[src/rtl/fetch_inst_queue_pkg.sv]
// Shared types and width helpers for the fetch->decode instruction queue.
package fetch_inst_queue_pkg;

  localparam int FIQ_XLEN = 32;

  typedef struct packed {
    logic [FIQ_XLEN-1:0] inst;
    logic [FIQ_XLEN-1:0] pc;
  } fetch_entry_t;

  localparam int FIQ_ENTRY_W = $bits(fetch_entry_t);

  // Counter width able to hold the value n itself (0..n inclusive).
  function automatic int cnt_w(input int n);
    return $clog2(n) + 1;
  endfunction

  localparam int FIQ_CNT_W = cnt_w(4);

endpackage

[src/rtl/fetch_ring_buf.sv]
// DEPTH-entry ring buffer with plain push/pop strobes; the caller guarantees no overflow/underflow.
// Head data is read straight from registered storage, so a push is visible one cycle later.
module fetch_ring_buf
  import fetch_inst_queue_pkg::*;
#(
  parameter int DEPTH = 4,
  parameter int W     = FIQ_ENTRY_W,
  localparam int CNT_W = cnt_w(DEPTH),
  localparam int PTR_W = $clog2(DEPTH)
) (
  input  logic             clk,
  input  logic             rst_n,
  input  logic             flush_i,
  input  logic             push_i,
  input  logic [W-1:0]     push_dat_i,
  input  logic             pop_i,
  output logic [W-1:0]     head_dat_o,
  output logic [CNT_W-1:0] count_o
);

  logic [W-1:0]     mem [DEPTH];
  logic [PTR_W-1:0] rd_ptr_q, rd_ptr_d;
  logic [PTR_W-1:0] wr_ptr_q, wr_ptr_d;
  logic [CNT_W-1:0] count_q, count_d;

  always_comb begin
    rd_ptr_d = rd_ptr_q;
    wr_ptr_d = wr_ptr_q;
    count_d  = count_q;
    if (flush_i) begin
      rd_ptr_d = '0;
      wr_ptr_d = '0;
      count_d  = '0;
    end else begin
      if (push_i) wr_ptr_d = wr_ptr_q + PTR_W'(1);
      if (pop_i)  rd_ptr_d = rd_ptr_q + PTR_W'(1);
      count_d = count_q + CNT_W'(push_i) - CNT_W'(pop_i);
    end
  end

  always_ff @(posedge clk or negedge rst_n) begin
    if (!rst_n) begin
      rd_ptr_q <= '0;
      wr_ptr_q <= '0;
      count_q  <= '0;
    end else begin
      rd_ptr_q <= rd_ptr_d;
      wr_ptr_q <= wr_ptr_d;
      count_q  <= count_d;
    end
  end

  // Storage is deliberately not reset; count gates its visibility.
  always_ff @(posedge clk) begin
    if (push_i && !flush_i) mem[wr_ptr_q] <= push_dat_i;
  end

  assign head_dat_o = mem[rd_ptr_q];
  assign count_o    = count_q;

endmodule

[src/rtl/fetch_inst_queue.sv]
// Credit-based fetch->decode queue: issues requests only when a slot is reserved for the response,
// and after a redirect drops the wrong-path responses still in flight.
module fetch_inst_queue
  import fetch_inst_queue_pkg::*;
#(
  parameter int DEPTH           = 4,
  parameter int MAX_OUTSTANDING = 4,
  parameter int XLEN            = FIQ_XLEN,
  localparam int CNT_W = cnt_w(DEPTH),
  localparam int OC_W  = cnt_w(MAX_OUTSTANDING)
) (
  input  logic             clk,
  input  logic             rst_n,
  input  logic             pred_miss,
  input  logic             req_valid,
  output logic             req_ready,
  input  logic             rsp_valid,
  input  logic [XLEN-1:0]  rsp_inst,
  input  logic [XLEN-1:0]  rsp_pc,
  output logic             deq_valid,
  output logic [XLEN-1:0]  deq_inst,
  output logic [XLEN-1:0]  deq_pc,
  input  logic             deq_ready,
  output logic [CNT_W-1:0] count,
  output logic             proto_err
);

  localparam int SUM_W = ((CNT_W > OC_W) ? CNT_W : OC_W) + 1;

  logic [OC_W-1:0]   live_q, live_d;
  logic [OC_W-1:0]   stale_q, stale_d;
  logic              proto_err_q, proto_err_d;

  logic [SUM_W-1:0]  occ_sum, out_sum, flush_stale;
  logic              fire, pop, push;
  logic              rsp_stale, rsp_live, rsp_err;
  logic [2*XLEN-1:0] head_dat;

  // occ_sum counts held entries plus slots promised to live requests.
  assign occ_sum   = SUM_W'(count) + SUM_W'(live_q);
  assign out_sum   = SUM_W'(live_q) + SUM_W'(stale_q);
  assign req_ready = !pred_miss
                   && (occ_sum < SUM_W'(DEPTH))
                   && (out_sum < SUM_W'(MAX_OUTSTANDING));
  assign fire      = req_valid && req_ready;

  // In-order bus: stale responses always drain ahead of live ones.
  assign rsp_stale = rsp_valid && (stale_q != '0);
  assign rsp_live  = rsp_valid && (stale_q == '0) && (live_q != '0);
  assign rsp_err   = rsp_valid && (stale_q == '0) && (live_q == '0);

  assign push      = rsp_live && !pred_miss;
  assign deq_valid = (count != '0) && !pred_miss;
  assign pop       = deq_valid && deq_ready;

  // A flush converts every live request into a stale one, minus any that answers this cycle.
  assign flush_stale = SUM_W'(stale_q) + SUM_W'(live_q) + SUM_W'(fire)
                     - SUM_W'(rsp_valid && !rsp_err);

  always_comb begin
    live_d      = live_q;
    stale_d     = stale_q;
    proto_err_d = proto_err_q || rsp_err;
    if (pred_miss) begin
      live_d  = '0;
      stale_d = OC_W'(flush_stale);
    end else begin
      live_d  = live_q + OC_W'(fire) - OC_W'(rsp_live);
      stale_d = stale_q - OC_W'(rsp_stale);
    end
  end

  always_ff @(posedge clk or negedge rst_n) begin
    if (!rst_n) begin
      live_q      <= '0;
      stale_q     <= '0;
      proto_err_q <= 1'b0;
    end else begin
      live_q      <= live_d;
      stale_q     <= stale_d;
      proto_err_q <= proto_err_d;
    end
  end

  fetch_ring_buf #(
    .DEPTH (DEPTH),
    .W     (2*XLEN)
  ) u_ring (
    .clk        (clk),
    .rst_n      (rst_n),
    .flush_i    (pred_miss),
    .push_i     (push),
    .push_dat_i ({rsp_inst, rsp_pc}),
    .pop_i      (pop),
    .head_dat_o (head_dat),
    .count_o    (count)
  );

  assign deq_inst  = head_dat[2*XLEN-1:XLEN];
  assign deq_pc    = head_dat[XLEN-1:0];
  assign proto_err = proto_err_q;

  a_count_bound: assert property (@(posedge clk) disable iff (!rst_n)
    count <= CNT_W'(DEPTH));
  a_outstanding: assert property (@(posedge clk) disable iff (!rst_n)
    out_sum <= SUM_W'(MAX_OUTSTANDING));
  a_credit: assert property (@(posedge clk) disable iff (!rst_n)
    occ_sum <= SUM_W'(DEPTH));
  a_no_ready_flush: assert property (@(posedge clk) disable iff (!rst_n)
    pred_miss |-> !req_ready);

endmodule

[config.mk]
export PLATFORM = ihp-sg13g2
export DESIGN_NAME = fetch_inst_queue
export DESIGN_NICKNAME = d
export VERILOG_FILES = /design/src/rtl/fetch_inst_queue_pkg.sv /design/src/rtl/fetch_ring_buf.sv /design/src/rtl/fetch_inst_queue.sv
export SDC_FILE = /design/constraint.sdc
export NUM_CORES = 1
export LEC_CHECK = 0
export ABC_AREA = 0
export BUFFER_PORTS_ARGS = -buffer_cell sg13g2_buf_4
export CAP_MARGIN = 20
export CORE_ASPECT_RATIO = 0.6
export CORE_MARGIN = 25
export CORE_UTILIZATION = 50
export DETAILED_ROUTE_END_ITERATION = 7
export PLACE_DENSITY = 0.77
export SETUP_SLACK_MARGIN = 0.2
export SKIP_CTS_REPAIR_TIMING = 1
export SYNTH_ARGS = -nofsm -noshare
export SYNTH_HDL_FRONTEND = slang
export SYNTH_SLANG_ARGS = --single-unit
[constraint.sdc]
create_clock -name clk -period 2.5 [get_ports clk]
set_clock_uncertainty 0.1 [all_clocks]
set_input_delay 0.125 -clock clk [delete_from_list [all_inputs] [get_ports clk]]
set_output_delay 0.125 -clock clk [all_outputs]
set_load 0.02 [all_outputs]
# After elaboration in Yosys (flattened, before gate mapping)
# Memories as Yosys holds them, arrays and structs flattened.
# Index checks and enable logic that the tools add are counted.
# totals
ram_bits	256
word_cells	51
n_memories	1
register_bits	14
out_inout_bits	70
# mem_list
memory	depth	word_bits	read_ports	rd_clocked_by_memory_dff	wr	line_no	text
u_ring.mem	4	64	1	0	1	fetch_ring_buf.sv:21	logic [W-1:0] mem [DEPTH];
# op_classes
mux	9
add_sub_neg	11
n_lt_le_gt_ge	2
reduce_logical	22
# op_table
cell	count
1-bit logical AND	12
3-bit by 1-bit subtractor with 3-bit output	4
3-bit by 1-bit adder with 3-bit output	3
3-bit two-way mux	3
3-bit nonzero test	3
3-bit by 3-bit adder with 4-bit output	2
4-bit by 3-bit less-than comparator with 1-bit output (second input constant)	2
2-bit two-way mux	4
3-bit zero test	2
2-bit by 1-bit adder with 2-bit output (second input constant)	2
2-bit nonzero test	2
1-bit zero test	2
1-bit two-way mux	2
1-bit logical OR	1

# Depth between registers and ports, before layout
# Gate-level depths: netlist of run 1.
# logic_depth
depth_word	8
depth_mapped	10
ltp_nobuf	7

# Cells and area by module
# A second synthesis of run 1 with hierarchy kept.
# hier_totals
hier_cells	768
hier_area_um2	23039.0
# modules_own_cells
mod	cells_each	n_inst	area_each_um2
fetch_ring_buf	662	1	21714.7
fetch_inst_queue	106	1	1324.3

# Worst setup path before layout of run 1
# Ideal clock, no wire load.
# synth_path
path_kind	reg2reg
startpoint	register stale_q[0]
endpoint	memory u_ring.mem[2][10] (netlist bit)
setup_ns	0.118
setup_slack_ns	0.912
synth_period_minus_slack_ns	1.588
stages_incl_launch_ff	11
arrival_ns	1.370
required_time_ns	2.282
path_buffers	4
path_cell_list	dfrbpq_1 -> buf_16 -> nand2b_1 -> buf_4 -> nor4_2 -> inv_4 -> nor2_2 -> nand3b_1 -> buf_8 -> buf_16 -> mux2_1
# synth_via
elab_chain_cells	7
# synth_lines
element	line_no	text
start, declared	fetch_inst_queue.sv:31	logic [OC_W-1:0] stale_q, stale_d;
start signal, assigned	fetch_inst_queue.sv:80	stale_q <= stale_d;
3-bit zero test	fetch_inst_queue.sv:49	assign rsp_live = rsp_valid && (stale_q == '0) && (live_q != '0);
1-bit logical AND (2 in a row)	fetch_inst_queue.sv:49	
1-bit logical AND	fetch_inst_queue.sv:52	assign push = rsp_live && !pred_miss;
1-bit logical AND	fetch_ring_buf.sv:55	if (push_i && !flush_i) mem[wr_ptr_q] <= push_dat_i;
1-bit two-way mux	fetch_ring_buf.sv:55	
1-bit two-way mux (implied by the code)	fetch_ring_buf.sv:55	
end, declared	fetch_ring_buf.sv:21	
# No other way between the ends.

# Worst setup path in the final report of run 1
# layout_path
startpoint	register live_q[1]
endpoint	register stale_q[0]
# layout_via
elab_chain_cells	8
# layout_lines
element	line_no	text
start, declared	fetch_inst_queue.sv:30	logic [OC_W-1:0] live_q, live_d;
start signal, assigned	fetch_inst_queue.sv:79	live_q <= live_d;
3-bit by 3-bit adder with 4-bit output	fetch_inst_queue.sv:40	assign occ_sum = SUM_W'(count) + SUM_W'(live_q);
4-bit by 3-bit less-than comparator with 1-bit output	fetch_inst_queue.sv:43	&& (occ_sum < SUM_W'(DEPTH))
1-bit logical AND	fetch_inst_queue.sv:43	
1-bit logical AND	fetch_inst_queue.sv:44	&& (out_sum < SUM_W'(MAX_OUTSTANDING));
1-bit logical AND	fetch_inst_queue.sv:45	assign fire = req_valid && req_ready;
3-bit by 1-bit adder with 3-bit output	fetch_inst_queue.sv:57	assign flush_stale = SUM_W'(stale_q) + SUM_W'(live_q) + SUM_W'(fire)
3-bit by 1-bit subtractor with 3-bit output *	fetch_inst_queue.sv:58	- SUM_W'(rsp_valid && !rsp_err);
3-bit two-way mux *	fetch_inst_queue.sv:64	if (pred_miss) begin
via stale_d[0]	fetch_inst_queue.sv:31	
# The timed path passes the listed nets; every way through them passes the cells marked *.
# A chain may end at the register's enable or synchronous reset.

==> flow_summary.ini, run 1 <==
[final_layout]
fillCellCount = 1926
fin_nets = 1360
stdcell_count = 1295
drive_gt1_share_pct = 16.29
multiInputGateArea_mm2 = 0.008187
register_area_mm2 = 0.01323
areaGrowthSynthToFinish_pct = 27.69
diodes = 0

[setup_path]
critPathTopFamily = XOR/XNOR gates
slowest_delay_ps = 360
cp_num_cells = 9
critPathLaunchType = flop
end_kind = flop
cpMaxStageDelayCell = a221oi_1
crit_buf_inv = 3
arrival_ps = 2060
worstSetupPathType = reg -> reg
path_cells = buf_1, xnor2_1, inv_1, a221oi_1, buf_1, xnor2_1, xor2_1, nand3b_1, nand3_1
reg2reg_slack_ps = 520
cp_max_fo = 6
worstPathRequired_ps = 2590
reg2reg_depth = 9

[grt]
antenna_found_initial = 0
grt_max_degree = 9
grt-ovfl-total = 0
first_global_vias = 8075
grt_first_pass_wirelength_mm = 58.20
track_usage_pct = 7.107

[worst_hold_path]
holdCritPathClass = in -> reg
min_path_cells = 4

[placement]
routabilityCongestion = 0.5209
place_hpwl_mm = 29.35
dp_cells = 1177
port_buffers = 139

[drt]
viasPerCell = 5.587
ant_nets = 0
routed_wl_mm = 39.00
drc = 0
wl_metal3_mm = 18.11
wl_per_cell_um = 30.12
firstDrtPassIters = 4
vias = 7235
wl_metal2_mm = 20.77
drt_iter0_markers = 252
dr_wl_metal4_um = 128

[clocking]
cts_sinks = 270
cts_tree = done
numCtsBuffers = 43
clock_path_buffers = 3
insertion_delay_ps = 310
clockRootBuffer = buf_8
path_clk_slew_ps = 30
h-tree-depth = 3

[status]
status = finished clean

[logic_synthesis]
synth_cells = 757
syn_area_per_cell_um2 = 30.14
ys_types = 31
yosys.area.top_type_share_pct = 57.98
ys_top_cells_by_count = 270 x dfrbpq_1, 259 x mux2_1, 64 x mux4_1
synthMostInstantiatedCell = dfrbpq_1
synthFlopType = dfrbpq_1
syn-cell-area_mm2 = 0.02281
seq_area_frac_synth_pct = 57.98
synth_top_area_cell = dfrbpq_1
yosysWarnings = 1
ys_seq_elements = 270
netlist_top_cells_area = dfrbpq_1 58%, mux2_1 21%, mux4_1 11%

[timing]
worst_pin_slew_ps = 441.9
tns_ps = 0
drv_fanout = 0
slew_headroom_pct = 82.38
setup_viol = 0
final.min_clock_period_ps = 1977
finalHoldViolations = 0
timing.final.crit_share_pct = 79.08
rsz0062_at_grt = no
final_max_slew_viol_count = 0
fmax_ghz = 0.5058

[pwr]
power.density_mw_per_mm2 = 424.9
p_leak_nw = 1223
vdd_drop_max_mv = 5.768

[die]
core-area_mm2 = 0.04471
die_w_um = 325.8
tapCellCount = 0
rows = 43
start_util_pct = 51.03
ios = 140
die_h_um = 215.5
dieArea_mm2 = 0.07019

[flow_run]
max_cap_viol_count = 0
path summary, 6_finish.rpt:
path / end / start
setup / recovery: stale_q[0]$_DFF_PN0_ / live_q[1]$_DFF_PN0_
hold / removal: stale_q[0]$_DFF_PN0_ / rsp_valid
hold reg to reg: proto_err$_DFF_PN0_ / proto_err$_DFF_PN0_
min in group asynchronous: u_ring.count_o[0]$_DFF_PN0_ / rst_n
setup reg to reg: stale_q[0]$_DFF_PN0_ / live_q[1]$_DFF_PN0_
max in group asynchronous: live_q[2]$_DFF_PN0_ / rst_n
layout make-up:
cell class	count	share of cell area, %
flip-flops and latches	270	45.41
multi-input cells	424	28.10
repair buffers	292	13.06
clock buffers	49	6.957
tie cells	256	6.378
inverters	3	0.07474
clock inverters	1	0.02491
sequential cells by signal, indices dropped and copies added (netlist names):
signal and cells:
u_ring.mem 256, stale_q 3, u_ring.count_o 3, u_ring.wr_ptr_q 2, u_ring.rd_ptr_q 2, live_q 3, proto_err 1
cell usage in the layout (no fill, tap or decap), drive strengths merged:
cell and n:
a21o 5, a21oi 8, a221oi 1, and2 3
and3 2, and4 1, buf 273, dfrbpq 270
dlygate4sd3 68, inv 4, mux2 259, mux4 64
nand2 7, nand2b 9, nand3 5, nand3b 4
nor2 12, nor2b 4, nor3 9, nor4 5
o21ai 8, or2 3, tiehi 256, xnor2 11
xor2 4
where the power goes:
group	internal, W	switching, W
clock network	0.00258	0.00128
registers	0.00644	0.000155
logic	0.00112	0.000790
cells by family after synthesis:
| group | count (synthesis) | synth area share (%) |
|---|---|---|
| flip-flops | 270 | 57.98 |
| AND/OR/NAND/NOR | 64 | 2.664 |
| multiplexers | 323 | 31.29 |
| XOR/XNOR | 15 | 0.9544 |
| AO/OA/AOI/OAI | 22 | 0.9783 |
| other | 1 | 0.03181 |
| buffers and inverters | 62 | 6.100 |
routing by layer:
layer / vias up / GRT usage [%] / share of wire (%)
Metal1: 3897 / - / -
Metal2: 3320 / 16.59 / 53
Metal3: 18 / 12.30 / 46
Metal4: 0 / 0 / 0.33
Metal5: - / 0 / 0
metrics by stage:
step           utilization (%)  total power (W)  cell area [µm²]  setup slack [ps]  hold WS (ps)
6_report                 65.16          0.01238            29130             522.9         39.58
3_3_place_gp             58.13         0.008491            25990             575.2         180.2
3_5_place_dp             58.13         0.008511            25990             554.3         197.0
4_1_cts                  62.68          0.01238            28020             543.3        -136.8
5_1_grt                  65.16          0.01275            29130             353.1         15.70
2_1_floorplan                -         0.007779            24660             912.2         122.0
worst reg2reg max path: cells and delay by family (launching register included):
kind	cells	stage delay [ps]
xor gates and xnor gates	3	600
buffers and inverters	3	450
AOI/OAI and AO/OA	1	360
DFF	1	210
and+or+nand+nor	2	140
(Power assumes the default switching activity.)
==> run 2, diff against run 1 <==
clock period = 2.1 ns   (was 2.5 ns; I/O delays follow)
==> flow_summary.ini, run 2 (synthesized netlist as in run 1, its figures left out) <==
[status]
status = finished clean

[final_layout]
diodes = 0
fin_nets = 1361
final_common_cell = dfrbpq_1
fillCellCount = 1911
multiInputGateArea_mm2 = 0.008187
largest_reg_flops = 256
areaGrowthSynthToFinish_pct = 27.89
register_area_mm2 = 0.01323
final_cell_mix = 270 x dfrbpq_1, 259 x mux2_1, 256 x tiehi
stdcell_count = 1296
regMostFlops = u_ring.mem
drive_gt1_share_pct = 17.13

[die]
core-area_mm2 = 0.04471
tapCellCount = 0
die_w_um = 325.8
ios = 140
rows = 43
die_h_um = 215.5
dieArea_mm2 = 0.07019
start_util_pct = 51.03

[placement]
pre_cts_ws_ps = 307.4
dp_cells = 1178
routabilityCongestion = 0.5228
place_hpwl_mm = 28.98
port_buffers = 139

[timing]
tns_ps = 0
drv_fanout = 0
setup_ws_ps = 361.0
rsz0062_at_grt = no
slew_headroom_pct = 85.00
finalHoldViolations = 0
timing.final.crit_share_pct = 82.81
fmax_ghz = 0.5750
setup_viol = 0
final_max_slew_viol_count = 0
final.min_clock_period_ps = 1739
worst_pin_slew_ps = 376.2

[worst_hold_path]
hp-start = rsp_valid
hold_end = stale_q[0]$_DFF_PN0_
min_path_cells = 4
holdCritPathClass = in -> reg

[grt]
antenna_found_initial = 0
first_global_vias = 7847
grt_max_degree = 9
track_usage_pct = 6.924
grt-ovfl-total = 0
grt_first_pass_wirelength_mm = 56.37

[setup_path]
worstPathRequired_ps = 2190
worstSetupPathType = reg -> reg
path_cells = buf_1, nor3_1, nor4_2, inv_4, nor2_2, nand3_1, buf_2, buf_1, mux2_1
cp_max_fo = 8
slowest_delay_ps = 220
critPathTopFamily = buffers and inverters
reg2reg_depth = 9
crit_buf_inv = 4
end_kind = flop
arrival_ps = 1820
cpMaxStageDelayCell = buf_1
cp_num_cells = 9
critPathLaunchType = flop
crit_path_start = live_q[1]$_DFF_PN0_
cpMostUsedCell = buf_1
r2r_end = u_ring.mem[3][42]$_DFFE_PP_
reg2reg_from = live_q[1]$_DFF_PN0_
reg2reg_slack_ps = 360

[drt]
firstDrtPassIters = 4
routed_wl_mm = 38.31
viasPerCell = 5.474
ant_nets = 0
drc = 0
wl_per_cell_um = 29.56
drt_iter0_markers = 223
vias = 7094

[clocking]
cts_sinks = 270
clockRootBuffer = buf_8
numCtsBuffers = 43
insertion_delay_ps = 310
path_clk_slew_ps = 30
clock_path_buffers = 3
h-tree-depth = 3
cts_tree = done

[pwr]
total_power_w = 0.01472
vdd_drop_max_mv = 7.404
p_leak_nw = 1222
power.density_mw_per_mm2 = 504.5

[flow_run]
max_cap_viol_count = 0
[run 2: layer usage]
layer	track usage, %	wire length, µm	vias to the layer above
Metal1	-	-	3897
Metal2	16.08	20520	3170
Metal3	12.05	17670	27
Metal4	0	112	0
Metal5	0	0	-
[run 2: worst max-delay path by stage]
stage,to,slack (ps)
floorplan,u_ring.mem[2][10]$_DFFE_PP_,510
global placement,u_ring.mem[0][34]$_DFFE_PP_,330
detailed placement,u_ring.mem[0][23]$_DFFE_PP_,310
CTS,deq_inst[31],260
global route,u_ring.mem[1][9]$_DFFE_PP_,210
finish,u_ring.mem[3][42]$_DFFE_PP_,360
[run 2: worst min-delay path, cell delays in order]
cell	delay, ps
buf_4	70
nand3_1	50
mux2_1	90
nand3_1	50
[run 2: metrics by stage]
step / instance area (µm²) / util [%] / hold WS [ps]
global route: 29180 / 65.26 / -2.329
global placement: 26030 / 58.22 / 187.8
CTS: 28060 / 62.77 / -143.6
detailed placement: 26030 / 58.22 / 181.6
floorplan: 24660 / - / 102.0
finish: 29180 / 65.26 / 2.729
[run 2: area by class of cell]
| cell class | count | share of cell area [%] |
|---|---|---|
| flip-flops and latches | 270 | 45.34 |
| tie cells | 256 | 6.368 |
| repair buffers | 293 | 13.19 |
| inverters | 3 | 0.07463 |
| multi-input cells | 424 | 28.06 |
| clock buffers | 49 | 6.946 |
| clock inverters | 1 | 0.02488 |
[run 2: power breakdown]
part | internal [W] | total, W | switching, W
registers | 0.00767 | 0.00786 | 0.000188
logic | 0.00134 | 0.00227 | 0.000928
clock network | 0.00307 | 0.00459 | 0.00152
==> run 3, diff against run 2 <==
clock period = 1.65 ns   (was 2.1 ns; I/O delays follow)
==> flow_summary.ini, run 3 (synthesized netlist as in run 1, its figures left out) <==
[status]
status = finished clean

[drt]
dr_wl_metal4_um = 186
wl_metal2_mm = 21.59
wl_per_cell_um = 29.75
routed_wl_mm = 39.80
viasPerCell = 5.463
firstDrtPassIters = 4
wl_metal3_mm = 18.03
drc = 0
drt_iter0_markers = 263
vias = 7309
ant_nets = 0

[clocking]
numCtsBuffers = 43
insertion_delay_ps = 310
cts_tree = done
clockRootBuffer = buf_8
path_clk_slew_ps = 30
h-tree-depth = 3
cts_sinks = 270
clock_path_buffers = 3

[timing]
rsz0062_at_grt = yes
final.min_clock_period_ps = 1533
setup_viol = 0
drv_fanout = 0
finalHoldViolations = 0
fmax_ghz = 0.6523
final_max_slew_viol_count = 0
hold_ws_ps = 45.58
slew_headroom_pct = 90.67
timing.final.crit_share_pct = 92.91
worst_pin_slew_ps = 234.0

[final_layout]
regMostFlops = u_ring.mem
drive_gt1_share_pct = 21.67
diodes = 0
areaGrowthSynthToFinish_pct = 35.62
final_common_cell = dfrbpq_1
fin_nets = 1403
final_cell_mix = 262 x dfrbpq_1, 259 x mux2_1, 256 x tiehi
largest_reg_flops = 256

[setup_path]
slowest_delay_ps = 250
cpMaxStageDelayCell = nor4_2
end_kind = flop
cp_max_fo = 6
worstPathRequired_ps = 1730
arrival_ps = 1620
critPathLaunchType = flop
worstSetupPathType = reg -> reg
path_cells = nand2b_2, nor4_2, inv_4, nor4_2, buf_1, buf_8, buf_1, mux2_1

[pwr]
power.density_mw_per_mm2 = 610.6
p_leak_nw = 1165
total_power_w = 0.01889
vdd_drop_max_mv = 15.43

[die]
tapCellCount = 0
die_w_um = 325.8
dieArea_mm2 = 0.07019
ios = 140
start_util_pct = 51.03
rows = 43
core-area_mm2 = 0.04471
die_h_um = 215.5

[grt]
antenna_found_initial = 0
grt_first_pass_wirelength_mm = 57.66
grt-ovfl-total = 0
grt_use_metal2_pct = 16.25
grt_busiest_layer = Metal2
track_usage_pct = 7.030
grtUsagemetal4_pct = 0
grtUsagemetal3_pct = 12.29
grt_max_degree = 9
first_global_vias = 7910

[placement]
routabilityCongestion = 0.5184
place_hpwl_mm = 28.99
port_buffers = 139

[flow_run]
max_cap_viol_count = 0

[worst_hold_path]
holdCritPathClass = in -> reg
==> run 3: cell count changes in the layout (fill, tap and decap cells not counted), sizes merged <==
cell,before,now
buf,276,317
dlygate4sd3,66,67
==> run 3: critical path, delay by kind of cell, from the launching register on <==
kind	cells	cell delay, ps
AND/OR/NAND/NOR	3	530
buffers and inverters	4	440
multiplexers	1	160
flip-flops	1	180
==> run 3: metal layers <==
metal | vias up | share of wire, %
Metal5 | - | 0
Metal1 | 3988 | -
Metal3 | 29 | 45
Metal2 | 3292 | 54
Metal4 | 0 | 0.47
==> run 3: final cells by class <==
type	count	area, µm²
clock inverter	1	7.258
timing repair buffer	335	5559
fill	1781	13770
tie	256	1858
sequential	270	13240
inverter	3	21.77
multi-input combinational	424	8223
clock buffer	49	2027
==> run 3: final timing paths <==
check	startpoint	endpoint	slack, ps	depth (start not counted)
max	stale_q[0]$_DFF_PN0_	u_ring.mem[0][63]$_DFFE_PP_	120	8
min	rsp_valid	stale_q[0]$_DFF_PN0_	50	4
max reg2reg	stale_q[0]$_DFF_PN0_	u_ring.mem[0][63]$_DFFE_PP_	120	8
min reg2reg	proto_err$_DFF_PN0_	proto_err$_DFF_PN0_	190	1
max in group asynchronous	rst_n	u_ring.rd_ptr_q[1]$_DFFE_PN0P_	880	3
min in group asynchronous	rst_n	stale_q[0]$_DFF_PN0_	280	2
==> run 3: power breakdown <==
part	internal, W	total, W	switching (W)
logic	0.00180	0.00302	0.00122
clock network	0.00391	0.00585	0.00194
registers	0.00977	0.0100	0.000250
total	0.0155	0.0189	0.00341
==> run 3: stage by stage <==
step                      util (%)  setup TNS [ps]  cell area, µm²  std cells  worst slack [ps]
after global routing         69.20               0           30940       1338             50.92
after floorplan                  -               0           24810       1012             77.44
final                        69.20               0           30940       1338             117.0
after global placement       58.42               0           26120       1173             51.47
after CTS                    62.97          -147.8           28150       1223            -36.58
after detailed placement     58.42               0           26120       1173             3.069
